File: src/rtl/uart_frame_core.sv
// uart_frame_core: parametrised full-duplex UART with an RX FIFO (valid/ready),
// per-word parity/framing flags, sticky overrun and a valid/ready transmitter.
module uart_frame_core #(
  parameter int CLKS_PER_BIT  = 234,
  parameter int DATA_BITS     = 8,
  parameter int PARITY        = 0,
  parameter int STOP_BITS     = 1,
  parameter int RX_FIFO_DEPTH = 4
) (
  input  logic                 clk,
  input  logic                 reset_n,
  input  logic                 uart_rx,
  output logic                 uart_tx,
  input  logic [DATA_BITS-1:0] tx_data,
  input  logic                 tx_valid,
  output logic                 tx_ready,
  output logic [DATA_BITS-1:0] rx_data,
  output logic                 rx_parity_err,
  output logic                 rx_frame_err,
  output logic                 rx_valid,
  input  logic                 rx_ready,
  output logic                 rx_overrun,
  input  logic                 rx_err_clr
);
  localparam int CW = $clog2(CLKS_PER_BIT);
  localparam int AW = $clog2(RX_FIFO_DEPTH);
  localparam logic [CW-1:0] LAST = CW'(CLKS_PER_BIT - 1);
  localparam logic [CW-1:0] HALF = CW'(CLKS_PER_BIT / 2);
  localparam logic [2:0] DLAST = 3'(DATA_BITS - 1);
  localparam logic [2:0] SLAST = 3'(STOP_BITS - 1);
  localparam bit HAS_PAR = PARITY != 0;
  localparam logic ODD = PARITY == 1;

  typedef enum logic [2:0] {IDLE, START, DATA, PAR, STOP} state_t;

  logic rx_m, rx_s;
  state_t rs, rs_n, ts, ts_n;
  logic [CW-1:0] rcnt, tcnt;
  logic [2:0] ridx, tidx;
  logic [DATA_BITS-1:0] rsh, tsh;
  logic rpe, tpar, rtick, rmid, ttick, push, pop, wr, empty, full;
  logic [AW:0] wp, rp;
  logic [DATA_BITS+1:0] mem [RX_FIFO_DEPTH];
  logic [DATA_BITS+1:0] head;

  always_ff @(posedge clk or negedge reset_n)
    if (!reset_n) {rx_m, rx_s} <= 2'b11;
    else {rx_m, rx_s} <= {uart_rx, rx_m};

  assign rtick = rcnt == LAST;
  assign rmid = rcnt == HALF;
  assign push = rs == STOP && rtick;

  always_comb begin
    rs_n = rs;
    case (rs)
      IDLE:    if (!rx_s) rs_n = START;
      START:   if (rmid) rs_n = rx_s ? IDLE : DATA;
      DATA:    if (rtick && ridx == DLAST) rs_n = HAS_PAR ? PAR : STOP;
      PAR:     if (rtick) rs_n = STOP;
      STOP:    if (rtick) rs_n = IDLE;
      default: rs_n = IDLE;
    endcase
  end

  always_ff @(posedge clk or negedge reset_n)
    if (!reset_n) begin
      rs <= IDLE;
      rcnt <= '0;
      ridx <= '0;
      rsh <= '0;
      rpe <= 1'b0;
    end else begin
      rs <= rs_n;
      rcnt <= (rs == IDLE || rs != rs_n || rtick) ? '0 : rcnt + CW'(1);
      ridx <= (rs != rs_n) ? '0 : ridx + 3'(rtick);
      if (rs == DATA && rtick) rsh <= {rx_s, rsh[DATA_BITS-1:1]};
      if (rs == START) rpe <= 1'b0;
      else if (rs == PAR && rtick) rpe <= rx_s ^ (^rsh) ^ ODD;
    end

  // Pointers carry one extra wrap bit so full and empty are distinguishable
  assign empty = wp == rp;
  assign full = wp[AW] != rp[AW] && wp[AW-1:0] == rp[AW-1:0];
  assign pop = !empty && rx_ready;
  assign wr = push && (!full || pop);

  always_ff @(posedge clk or negedge reset_n)
    if (!reset_n) begin
      wp <= '0;
      rp <= '0;
      rx_overrun <= 1'b0;
    end else begin
      if (wr) wp <= wp + (AW+1)'(1);
      if (pop) rp <= rp + (AW+1)'(1);
      rx_overrun <= (push && full && !pop) || (rx_overrun && !rx_err_clr);
    end

  always_ff @(posedge clk)
    if (wr) mem[wp[AW-1:0]] <= {!rx_s, rpe, rsh};

  assign head = mem[rp[AW-1:0]];
  assign rx_valid = !empty;
  assign rx_data = empty ? '0 : head[DATA_BITS-1:0];
  assign rx_parity_err = !empty && head[DATA_BITS];
  assign rx_frame_err = !empty && head[DATA_BITS+1];

  assign ttick = tcnt == LAST;
  assign tx_ready = ts == IDLE;

  always_comb begin
    ts_n = ts;
    case (ts)
      IDLE:    if (tx_valid) ts_n = START;
      START:   if (ttick) ts_n = DATA;
      DATA:    if (ttick && tidx == DLAST) ts_n = HAS_PAR ? PAR : STOP;
      PAR:     if (ttick) ts_n = STOP;
      STOP:    if (ttick && tidx == SLAST) ts_n = IDLE;
      default: ts_n = IDLE;
    endcase
  end

  // The line level for the next bit is registered on the boundary that enters it
  always_ff @(posedge clk or negedge reset_n)
    if (!reset_n) begin
      ts <= IDLE;
      tcnt <= '0;
      tidx <= '0;
      tsh <= '0;
      tpar <= 1'b0;
      uart_tx <= 1'b1;
    end else begin
      ts <= ts_n;
      tcnt <= (ts == IDLE || ttick) ? '0 : tcnt + CW'(1);
      tidx <= (ts != ts_n) ? '0 : tidx + 3'(ttick);
      if (ts == IDLE) begin
        uart_tx <= !tx_valid;
        if (tx_valid) begin
          tsh <= tx_data;
          tpar <= (^tx_data) ^ ODD;
        end
      end else if (ttick) begin
        uart_tx <= ts_n == DATA ? (ts == START ? tsh[0] : tsh[1]) : ts_n == PAR ? tpar : 1'b1;
        if (ts == DATA) tsh <= tsh >> 1;
      end
    end
endmodule

File: config.mk
export PLATFORM = ihp-sg13g2
export DESIGN_NAME = uart_frame_core
export DESIGN_NICKNAME = d
export VERILOG_FILES = /design/src/rtl/uart_frame_core.sv
export SDC_FILE = /design/constraint.sdc
export NUM_CORES = 1
export LEC_CHECK = 0
export CAP_MARGIN = 10
export CORE_UTILIZATION = 60
export CTS_CLUSTER_SIZE = 8
export DETAILED_ROUTE_END_ITERATION = 10
export DONT_BUFFER_PORTS = 1
export GPL_TIMING_DRIVEN = 0
export HOLD_SLACK_MARGIN = 0.02
export PLACE_DENSITY = 0.86
export REMOVE_ABC_BUFFERS = 1
export SYNTH_ARGS = -nofsm -noshare
export SYNTH_HDL_FRONTEND = slang
export SYNTH_SLANG_ARGS = --single-unit
File: constraint.sdc
create_clock -name clk -period 1.5 [get_ports clk]
set_input_delay 0 -clock clk [delete_from_list [all_inputs] [get_ports clk]]
set_output_delay 0 -clock clk [all_outputs]
set_load 0.005 [all_outputs]
==> impl_metrics.yaml, run 1 <==
power_and_ir_drop:
  power_mw: 5.129
  p_leak_nw: 346.7
  vdd_drop_max_mv: 9.812
  p_per_area_nw_per_um2: 537.7
sta:
  worst_pin_slew_ns: 0.3749
  min_period_ns: 1.448
  finalCritPeriodShare_pct: 96.52
  drv_fanout: 1
  tns_ns: 0
  finClkSkew_ns: 0.002607
  rsz0062_at_grt: "true"
  relSlewSlack_pct: 85.05
  max_clock_freq_mhz: 690.7
  hold_viol: 0
  setup_viol: 0
  slew_violations: 0
  setup_slack_ns: 0.05214
logic_synthesis:
  yosysWarnings: 1
  synth_top_area_cell: "dfrbpq_1"
  yosys.area.top_type_share_pct: 54.16
  syn_area_sq_um: 8593
  synth_comb_area_leader: "multiplexers"
  yosysSeqAreaShare_pct: 54.16
  synth_xor_area_share_pct: 6.081
  synth.mux.area_fraction_pct: 18.18
  ys_ff_latch: 95
  syn_area_per_cell_sq_um: 20.96
  yosys.area_share.simple_pct: 13.28
  syn_inst: 410
  synth_compound_area_share_pct: 3.103
  synth_cell_types: 36
  yosys-top-cells-area: "dfrbpq_1 (54%), mux2_1 (14%), mux4_1 (4.4%), xnor2_1 (3.9%), nor2_1 (2.4%)"
critical_path:
  crit_required_ns: 1.72
  path_class: "reg -> reg"
  cp_max_fo: 8
  reg2reg_from: "rcnt[7]$_DFF_PN0_"
  reg2reg_setup_slack_ns: 0.05
  critPathCaptureType: "register"
  start_kind: "register"
  crit_arrival_ns: 1.66
  crit_slowest_cell: "nor3_2"
  slowest_delay_ns: 0.32
  rr_endpoint: "rsh[1]$_DFFE_PN0P_"
  r2r.worst_path.cells: 6
  path_cells: "nor2b_2 -> nand4_1 -> buf_4 -> buf_1 -> nor3_2 -> mux2_1"
min_path:
  hold_class: "in -> reg"
  worstHoldPathCells: 3
  worstHoldEndpoint: "tsh[6]$_DFFE_PN0P_"
  worstHoldStart: "tx_valid"
placement:
  post_dp_cell_area_sq_um: 8676
  io_buffer_count: 0
  post-dp-hpwl_mm: 8.648
  pre_cts_ws_ns: -0.4127
  gp_congestion: 0.5067
cts:
  clock_path_buffers: 2
  cts.sinks: 95
  htreeDepth: 4
  clk_pin_slew_worst_paths_ns: 0.04
  cts_made_buffers: 17
  root_buffer: "buf_4"
  clk_latency_ns: 0.33
  cts_tree: "built"
floorplanning:
  die_area_sq_um: 23920
  ios: 28
  core_area_sq_um: 13950
  start_util_pct: 61.60
  die_h_microns: 154.7
  core.rowCount: 31
  tap_cells: 0
  fp.dieW_microns: 154.7
route:
  drc: 0
  wl_mm: 12.83
  drt-initial-drc-count: 236
  viasPerCell: 6.425
  drtPass1Iterations: 4
  wl_metal4_microns: 564
  metal2Wirelength_mm: 6.971
  metal3_wirelength_mm: 5.291
  via_count: 3129
  highest_layer: "Metal4"
  detail-route-antenna-nets: 0
  wl_per_cell_microns: 26.34
layout:
  drive_gt1_share_pct: 8.624
  final_nets: 502
  final_cell_area_sq_um: 9538
  syn_to_final_growth_pct: 11.00
  antenna_cells: 0
flow_run:
  cap_violations: 0
grt:
  grtUsageTotal_pct: 7.525
  antenna_found_initial: 0
  grt_pass1_wl_mm: 20.70
  grt_start_max_net_pins: 56
  grt.overflow.total: 0
  grt_pass1_vias: 3158
outcome:
  status: "complete, but fails checks"
  violations: "max-fanout violations"
## sequential cells by signal, indices dropped and copies added, names as in the netlist
| signal | cells |
|---|---|
| rpe | 1 |
| tcnt | 8 |
| wp | 3 |
| rp | 3 |
| ridx | 3 |
| rx_overrun | 1 |
| rcnt | 8 |
| rx_s | 1 |
| uart_tx | 1 |
| rs | 3 |
| rx_m | 1 |
| rsh | 8 |
| mem | 40 |
| ts | 3 |
| tidx | 3 |
| tsh | 8 |
## Yosys cell counts, drive strengths merged
| master | count |
|---|---|
| dfrbpq | 95 |
| mux2 | 65 |
| buf | 35 |
| nor2 | 28 |
| and2 | 23 |
| nand2 | 23 |
| xnor2 | 23 |
| inv | 16 |
| o21ai | 14 |
| xor2 | 13 |
| mux4 | 10 |
| nand3 | 10 |
| nand4 | 10 |
| a21oi | 7 |
| nand2b | 6 |
| nor3 | 5 |
| and4 | 4 |
| nor2b | 4 |
| nor4 | 4 |
| and3 | 3 |
| or2 | 3 |
| a21o | 2 |
| a221oi | 2 |
| a22oi | 2 |
| or3 | 1 |
| or4 | 1 |
| tiehi | 1 |
## worst max-delay path, delay by kind of cell, from the launching register on
kind	cells	cell delay (ns)
buffers and inverters	2	0.23
muxes	1	0.24
DFF	1	0.21
and+or+nand+nor	3	0.66
## cells by family (layout without fill, tap and decap cells)
family | count (synthesis) | count (layout)
xor gates and xnor gates | 36 | 36
buffers and inverters | 51 | 89
DFF | 95 | 95
muxes | 75 | 75
other | 1 | 40
and+or+nand+nor | 125 | 125
AOI/OAI and AO/OA | 27 | 27
## metal layers
| metal | track usage, % | vias up |
|---|---|---|
| Metal2 | 20.31 | 1422 |
| Metal1 | - | 1599 |
| Metal5 | 0 | - |
| Metal3 | 10.87 | 108 |
| Metal4 | 0.03822 | 0 |
## power breakdown
part / switching (mW) / internal, mW
Clock: 0.589 / 0.806
Sequential: 0.0497 / 3.48
Combinational: 0.103 / 0.0991
## repair_timing
action / CTS / global route
hold buffers: 14 / 0
gates resized for setup: 16 / 9
pin swaps: 3 / 5
setup buffers: 3 / 8
setup endpoints to repair: 49 / 47
endpoints found under the hold margin: 74 / 0
## cells in the final DEF (no fill, tap or decap), types with 14 or more instances in the layout
| master | netlist | routed |
|---|---|---|
| dfrbpq_1 | 95 | 94 |
| nand2_1 | 23 | 21 |
| inv_1 | 16 | 17 |
| and2_1 | 22 | 20 |
| tiehi | 1 | 40 |
| buf_8 | 4 | 17 |
| mux2_1 | 64 | 64 |
| buf_1 | 25 | 33 |
| nor2_1 | 28 | 26 |
| xnor2_1 | 23 | 23 |
| dlygate4sd3_1 | 0 | 14 |
| o21ai_1 | 14 | 14 |
## per-stage QoR
stage / instances / hold slack [ns] / util, %
after CTS: 470 / 0.05816 / 67.25
after floorplan: 414 / 0.05084 / -
after global placement: 414 / 0.05281 / 61.11
after global routing: 487 / 0.04987 / 68.38
final: 487 / 0.07134 / 68.38
after detailed placement: 435 / 0.05538 / 62.20
## worst max-delay path by stage
stage,start,to,slack (ns),cells after the start
after floorplan,rp[0]$_DFFE_PN0P_,mem[1][0]$_DFFE_PP_,-0.23,5
after global placement,rp[0]$_DFFE_PN0P_,mem[1][3]$_DFFE_PP_,-0.65,5
after detailed placement,rp[0]$_DFFE_PN0P_,mem[1][3]$_DFFE_PP_,-0.41,7
after CTS,reset_n,rs[2]$_DFF_PN0_,0.001,1
after global routing,rp[0]$_DFFE_PN0P_,rx_overrun$_DFF_PN0_,-0.06,6
final,rcnt[7]$_DFF_PN0_,rsh[1]$_DFFE_PN0P_,0.05,6
## cell type report
class / instances / area, sq um
sequential: 95 / 4656
clock buffer: 17 / 391.9
inverter: 16 / 87.09
timing repair buffer: 55 / 587.9
fill: 560 / 4411
tie: 40 / 290.3
clock inverter: 1 / 5.443
multi-input combinational: 263 / 3520
No activity file was read; power rests on OpenSTA's default activity.
==> run 2: changes to the inputs <==
--- a/config.mk
+++ b/config.mk
@@ -5,13 +5,14 @@
 export SDC_FILE = /design/constraint.sdc
 export NUM_CORES = 1
 export LEC_CHECK = 0
+export ABC_AREA = 1
 export CAP_MARGIN = 10
 export CORE_UTILIZATION = 60
 export CTS_CLUSTER_SIZE = 8
 export DETAILED_ROUTE_END_ITERATION = 10
 export DONT_BUFFER_PORTS = 1
 export GPL_TIMING_DRIVEN = 0
-export HOLD_SLACK_MARGIN = 0.02
+export HOLD_SLACK_MARGIN = 0.06
 export PLACE_DENSITY = 0.86
 export REMOVE_ABC_BUFFERS = 1
 export SYNTH_ARGS = -nofsm -noshare
==> run 2 against run 1 <==
  * Count of clock-buffer cells in the layout did not move
  * The run still ends with max-fanout violations unresolved
  * Largest power group unchanged
  * Sequential share of layout area grew 0.52 points
  * Critical endpoint is now tpar$_DFFE_PN0P_
  * Maximum frequency grew 4.5%
  * Via count increased by 14%
  * Clock skew rose by 0.0013 ns
==> impl_metrics.yaml, run 2 <==
outcome:
  status: "complete, but fails checks"
  violations: "max-fanout violations"
placement:
  gp_congestion: 0.5196
  pre_cts_ws_ns: -0.2832
  post-dp-hpwl_mm: 9.500
  post_dp_cell_area_sq_um: 8700
  io_buffer_count: 0
cts:
  clock_path_buffers: 2
  clk_pin_slew_worst_paths_ns: 0.03
  htreeDepth: 4
  cts.sinks: 96
  cts_tree: "built"
  cts_made_buffers: 17
  clk_latency_ns: 0.34
  root_buffer: "buf_4"
grt:
  grt_start_max_net_pins: 57
  antenna_found_initial: 0
  use_metal3_pct: 12.40
  grt.overflow.total: 0
  grt_pass1_vias: 3550
  grt_pass1_wl_mm: 22.26
  metal4_usage_pct: 0.05755
  busiest_layer: "Metal2"
  use_metal2_pct: 21.10
  grtUsageTotal_pct: 8.135
floorplanning:
  core.rowCount: 31
  tap_cells: 0
  fp.dieW_microns: 154.4
  core_area_sq_um: 13950
  die_h_microns: 154.4
  start_util_pct: 61.30
  die_area_sq_um: 23830
  ios: 28
critical_path:
  slowest_delay_ns: 0.40
  cp_max_fo: 2
  path_cells: "dlygate4sd3_1 -> xor2_1 -> dlygate4sd3_1 -> xnor2_1 -> dlygate4sd3_1 -> xor2_1 -> o21ai_1"
  cpLargestDelayFamily: "buffers and inverters"
  cp-startpoint: "tx_data[5]"
  crit_required_ns: 1.71
  start_kind: "primary input"
  crit_slowest_cell: "dlygate4sd3_1"
  reg2reg_from: "rp[0]$_DFFE_PN0P_"
  crit_arrival_ns: 1.59
  crit_path_frequent_cell: "dlygate4sd3_1"
  critPathCaptureType: "register"
  worst-path-buf-inv: 3
  path_class: "in -> reg"
flow_run:
  cap_violations: 0
logic_synthesis:
  synth_most_common_cell: "dfrbpq_1"
  synth_flop_cell: "dfrbpq_1"
  syn_inst: 525
  syn_area_per_cell_sq_um: 16.29
  yosysSeqAreaShare_pct: 55.00
  synth_cell_types: 25
  yosys.area.top_type_share_pct: 55.00
  syn_area_sq_um: 8551
  yosys-top-cells-area: "dfrbpq_1 (55%), nand2_1 (7.4%), o21ai_1 (7.3%), nor2_1 (4.2%), xnor2_1 (3.4%)"
  synth_common_cells: "dfrbpq_1 (96), nand2_1 (87), o21ai_1 (69)"
  yosysWarnings: 1
  synth_top_area_cell: "dfrbpq_1"
  ys_ff_latch: 96
sta:
  slew_violations: 0
  relSlewSlack_pct: 90.77
  max_clock_freq_mhz: 721.5
  finalCritPeriodShare_pct: 92.40
  rsz0062_at_grt: "false"
  finClkSkew_ns: 0.003861
  setup_viol: 0
  tns_ns: 0
  hold_viol: 0
  drv_fanout: 2
  min_period_ns: 1.386
  setup_slack_ns: 0.1139
  worst_pin_slew_ns: 0.2314
layout:
  syn_to_final_growth_pct: 11.52
  drive_gt1_share_pct: 8.867
  antenna_cells: 0
  final_nets: 625
  final_common_cell: "dfrbpq_1"
  layout_common_cells: "dfrbpq_1 (95), nand2_1 (87), o21ai_1 (69)"
  largest_reg_flops: 40
  final_cell_area_sq_um: 9536
  n_fill_cell: 649
route:
  drc: 0
  wl_mm: 13.58
  via_count: 3572
  viasPerCell: 5.865
  drtPass1Iterations: 4
  wl_per_cell_microns: 22.30
  drt-initial-drc-count: 180
  detail-route-antenna-nets: 0
min_path:
  hold_class: "in -> reg"
  worstHoldStart: "tx_data[7]"
power_and_ir_drop:
  vdd_drop_max_mv: 15.17
  p_per_area_nw_per_um2: 593.7
  p_leak_nw: 333.1
run 2: kinds of logic after synthesis:
kind of cell	synth area share [%]
buffers and inverters	7.490
other	0.08487
flip-flops	55.00
XOR/XNOR	5.771
AO/OA/AOI/OAI	12.16
AND/OR/NAND/NOR	19.50
run 2: final cells by class:
type	count	area, sq um	share of cell area, %
flip-flops and latches	96	4705	49.33
multi-input cells	351	3206	33.62
repair buffers	52	647.7	6.792
clock buffers	17	391.9	4.110
inverters	53	295.7	3.101
tie cells	40	290.3	3.044
run 2: metal layers:
metal   wire length, microns  vias up  part of all wire (%)
Metal1                     -     1899                     -
Metal5                    20        -                  0.15
Metal2                  7406     1599                    55
Metal3                  5797       70                    43
Metal4                   357        4                   2.6
run 2: worst paths after layout:
| path | to | slack, ns | cells after the start |
|---|---|---|---|
| worst max-delay path | tpar$_DFFE_PN0P_ | 0.11 | 7 |
| worst min-delay path | tsh[7]$_DFFE_PN0P_ | 0.19 | 3 |
| worst max register to register | mem[2][9]$_DFFE_PP_ | 0.13 | 10 |
| worst min register to register | rx_s$_DFF_PN1_ | 0.19 | 0 |
| max in group asynchronous | tcnt[4]$_DFF_PN0_ | 1.10 | 2 |
| min in group asynchronous | rcnt[2]$_DFF_PN0_ | 0.34 | 2 |
run 2: where the power goes:
| part | switching (mW) | internal (mW) |
|---|---|---|
| clock network | 0.592 | 0.805 |
| logic | 0.407 | 0.250 |
| registers | 0.0576 | 3.55 |
| total | 1.06 | 4.61 |
run 2: worst reg2reg max path: stages, from the launching register on:
cell and delay [ns]:
dfrbpq_2 0.23, buf_4 0.14, xor2_1 0.09, nor2_1 0.08, nand3_1 0.13, and2_2 0.15
nand3_1 0.06, buf_4 0.11, buf_2 0.14, nand2_1 0.07, o21ai_1 0.05
run 2: stage by stage:
stage / cells / total power [mW] / hold slack (ns) / util, %
3_3_place_gp: 540 / 4.135 / 0.05178 / 60.86
4_1_cts: 605 / 5.646 / -0.2408 / 67.56
3_5_place_dp: 569 / 4.213 / 0.05281 / 62.37
5_1_grt: 609 / 5.872 / 0.1750 / 68.37
6_report: 609 / 5.662 / 0.1905 / 68.37
2_1_floorplan: 540 / 3.999 / 0.05084 / -
run 2: repair_timing:
action | in CTS | in global routing
gates cloned | 0 | 0
pin swaps | 4 | 3
endpoints found under the setup margin | 50 | 61
setup buffers | 7 | 3
gates resized for setup | 11 | 7
hold buffers | 16 | 2
endpoints found under the hold margin | 76 | 56
==> run 3: changes to the inputs <==
--- a/config.mk
+++ b/config.mk
@@ -6,7 +6,6 @@
 export NUM_CORES = 1
 export LEC_CHECK = 0
 export ABC_AREA = 1
-export CAP_MARGIN = 10
 export CORE_UTILIZATION = 60
 export CTS_CLUSTER_SIZE = 8
 export DETAILED_ROUTE_END_ITERATION = 10
@@ -14,6 +13,7 @@
 export GPL_TIMING_DRIVEN = 0
 export HOLD_SLACK_MARGIN = 0.06
 export PLACE_DENSITY = 0.86
+export RECOVER_POWER = 25
 export REMOVE_ABC_BUFFERS = 1
 export SYNTH_ARGS = -nofsm -noshare
 export SYNTH_HDL_FRONTEND = slang
==> run 3 against run 2 <==
  * The run still ends with max-fanout violations unresolved
  * Sequential power about the same
  * Clock power about the same
  * Routed wire length is essentially flat
  * Count of clock-buffer cells in the layout stayed put
  * Non-clock buffer count is the same
  * Global-route usage unchanged
  * First-iteration DRC count grew 5.0%
  * Final cell count unchanged
  * Register-to-register slack about the same
  * Utilization shrank 0.26 points
  * Die area is the same
  * Critical path type unchanged
==> impl_metrics.yaml, run 3 (synthesized netlist as in run 2, its figures left out) <==
cts:
  cts_made_buffers: 17
  clock_path_buffers: 2
  htreeDepth: 4
  cts.sinks: 96
  clk_latency_ns: 0.34
  root_buffer: "buf_4"
  clk_pin_slew_worst_paths_ns: 0.03
  cts_tree: "built"
critical_path:
  crit_required_ns: 1.71
  path_class: "in -> reg"
  cp_max_fo: 2
  cp-startpoint: "tx_data[5]"
  critPathCaptureType: "register"
  reg2reg_from: "rp[0]$_DFFE_PN0P_"
  crit_arrival_ns: 1.59
  start_kind: "primary input"
route:
  wl_mm: 13.58
  via_count: 3576
  drc: 0
  drt-initial-drc-count: 189
  detail-route-antenna-nets: 0
  wl_per_cell_microns: 22.30
  drtPass1Iterations: 4
  viasPerCell: 5.872
floorplanning:
  ios: 28
  core.rowCount: 31
  die_h_microns: 154.4
  die_area_sq_um: 23830
  start_util_pct: 61.30
  fp.dieW_microns: 154.4
  core_area_sq_um: 13950
  tap_cells: 0
grt:
  grtUsageTotal_pct: 8.135
  grt_pass1_vias: 3550
  antenna_found_initial: 0
  grt_pass1_wl_mm: 22.26
  grt_start_max_net_pins: 57
  grt.overflow.total: 0
sta:
  rsz0062_at_grt: "false"
  finalCritPeriodShare_pct: 92.40
  relSlewSlack_pct: 69.55
  worst_pin_slew_ns: 0.7634
  min_period_ns: 1.386
  setup_slack_ns: 0.1140
  tns_ns: 0
  finClkSkew_ns: 0.003853
  slew_violations: 0
  hold_viol: 0
  max_clock_freq_mhz: 721.5
  drv_fanout: 2
  setup_viol: 0
layout:
  layout_common_cells: "dfrbpq_1 (95), nand2_1 (87), o21ai_1 (69)"
  syn_to_final_growth_pct: 11.10
  final_nets: 625
  seq_area_sq_um: 4705
  multiInputGateArea_sq_um: 3206
  drive_gt1_share_pct: 8.867
  fin_cells: 609
  antenna_cells: 0
  largest_reg_flops: 40
  n_fill_cell: 651
  final_common_cell: "dfrbpq_1"
flow_run:
  cap_violations: 0
placement:
  io_buffer_count: 0
  dp.cells: 569
  pre_cts_ws_ns: -0.2832
  gp_congestion: 0.5196
  post-dp-hpwl_mm: 9.500
power_and_ir_drop:
  p_per_area_nw_per_um2: 595.7
  p_leak_nw: 334.3
  vdd_drop_max_mv: 15.18
min_path:
  worstHoldStart: "tx_data[7]"
  hold_class: "in -> reg"
outcome:
  violations: "max-fanout violations"
  status: "complete, but fails checks"
-- run 3: metal layers --
layer / share of wire (%) / wire length [microns] / vias up / GRT usage (%)
Metal3: 43 / 5795 / 69 / 12.40
Metal5: 0.15 / 20 / - / 0
Metal2: 55 / 7405 / 1604 / 21.10
Metal1: - / - / 1899 / -
Metal4: 2.7 / 361 / 4 / 0.05755
-- run 3: worst paths after layout --
kind / slack (ns) / end / depth (start not counted)
worst max-delay path: 0.11 / tpar$_DFFE_PN0P_ / 7
min in group asynchronous: 0.87 / rcnt[2]$_DFF_PN0_ / 2
max in group asynchronous: 0.57 / tcnt[4]$_DFF_PN0_ / 2
worst max register to register: 0.13 / mem[2][9]$_DFFE_PP_ / 10
worst min-delay path: 0.19 / tsh[7]$_DFFE_PN0P_ / 3
worst min register to register: 0.19 / rx_s$_DFF_PN1_ / 0
-- run 3: final cells by class --
| type | instances | share of cell area, % |
|---|---|---|
| Timing Repair Buffer | 52 | 6.436 |
| Inverter | 53 | 3.113 |
| Sequential cell | 96 | 49.52 |
| Multi-Input combinational cell | 351 | 33.75 |
| Tie cell | 40 | 3.056 |
| Clock buffer | 17 | 4.125 |
-- run 3: metrics by stage --
stage	hold slack (ns)	instance area, sq um	utilization (%)	power [mW]
finish	0.1905	9500	68.11	5.659
global route	0.1750	9500	68.11	5.868
CTS	-0.2408	9424	67.56	5.646
detailed placement	0.05281	8700	62.37	4.213
global placement	0.05178	8490	60.86	4.135
floorplan	0.05084	8490	-	3.999
-- run 3: report_power, final --
part	internal, mW	switching [mW]	total (mW)
clock network	0.805	0.593	1.40
registers	3.55	0.0576	3.61
logic	0.245	0.407	0.652
total	4.60	1.06	5.66
-- run 3: worst max-delay path, cell delays in order --
cell           delay, ns
dlygate4sd3_1       0.39
xor2_1              0.10
dlygate4sd3_1       0.40
xnor2_1             0.09
dlygate4sd3_1       0.39
xor2_1              0.11
o21ai_1             0.10
-- run 3: repair_timing --
item	in CTS	in global routing
endpoints found under the hold margin	76	56
hold buffers	16	2
setup buffers	7	3
resized for setup	11	7
pin swaps	4	3
endpoints found under the setup margin	50	61
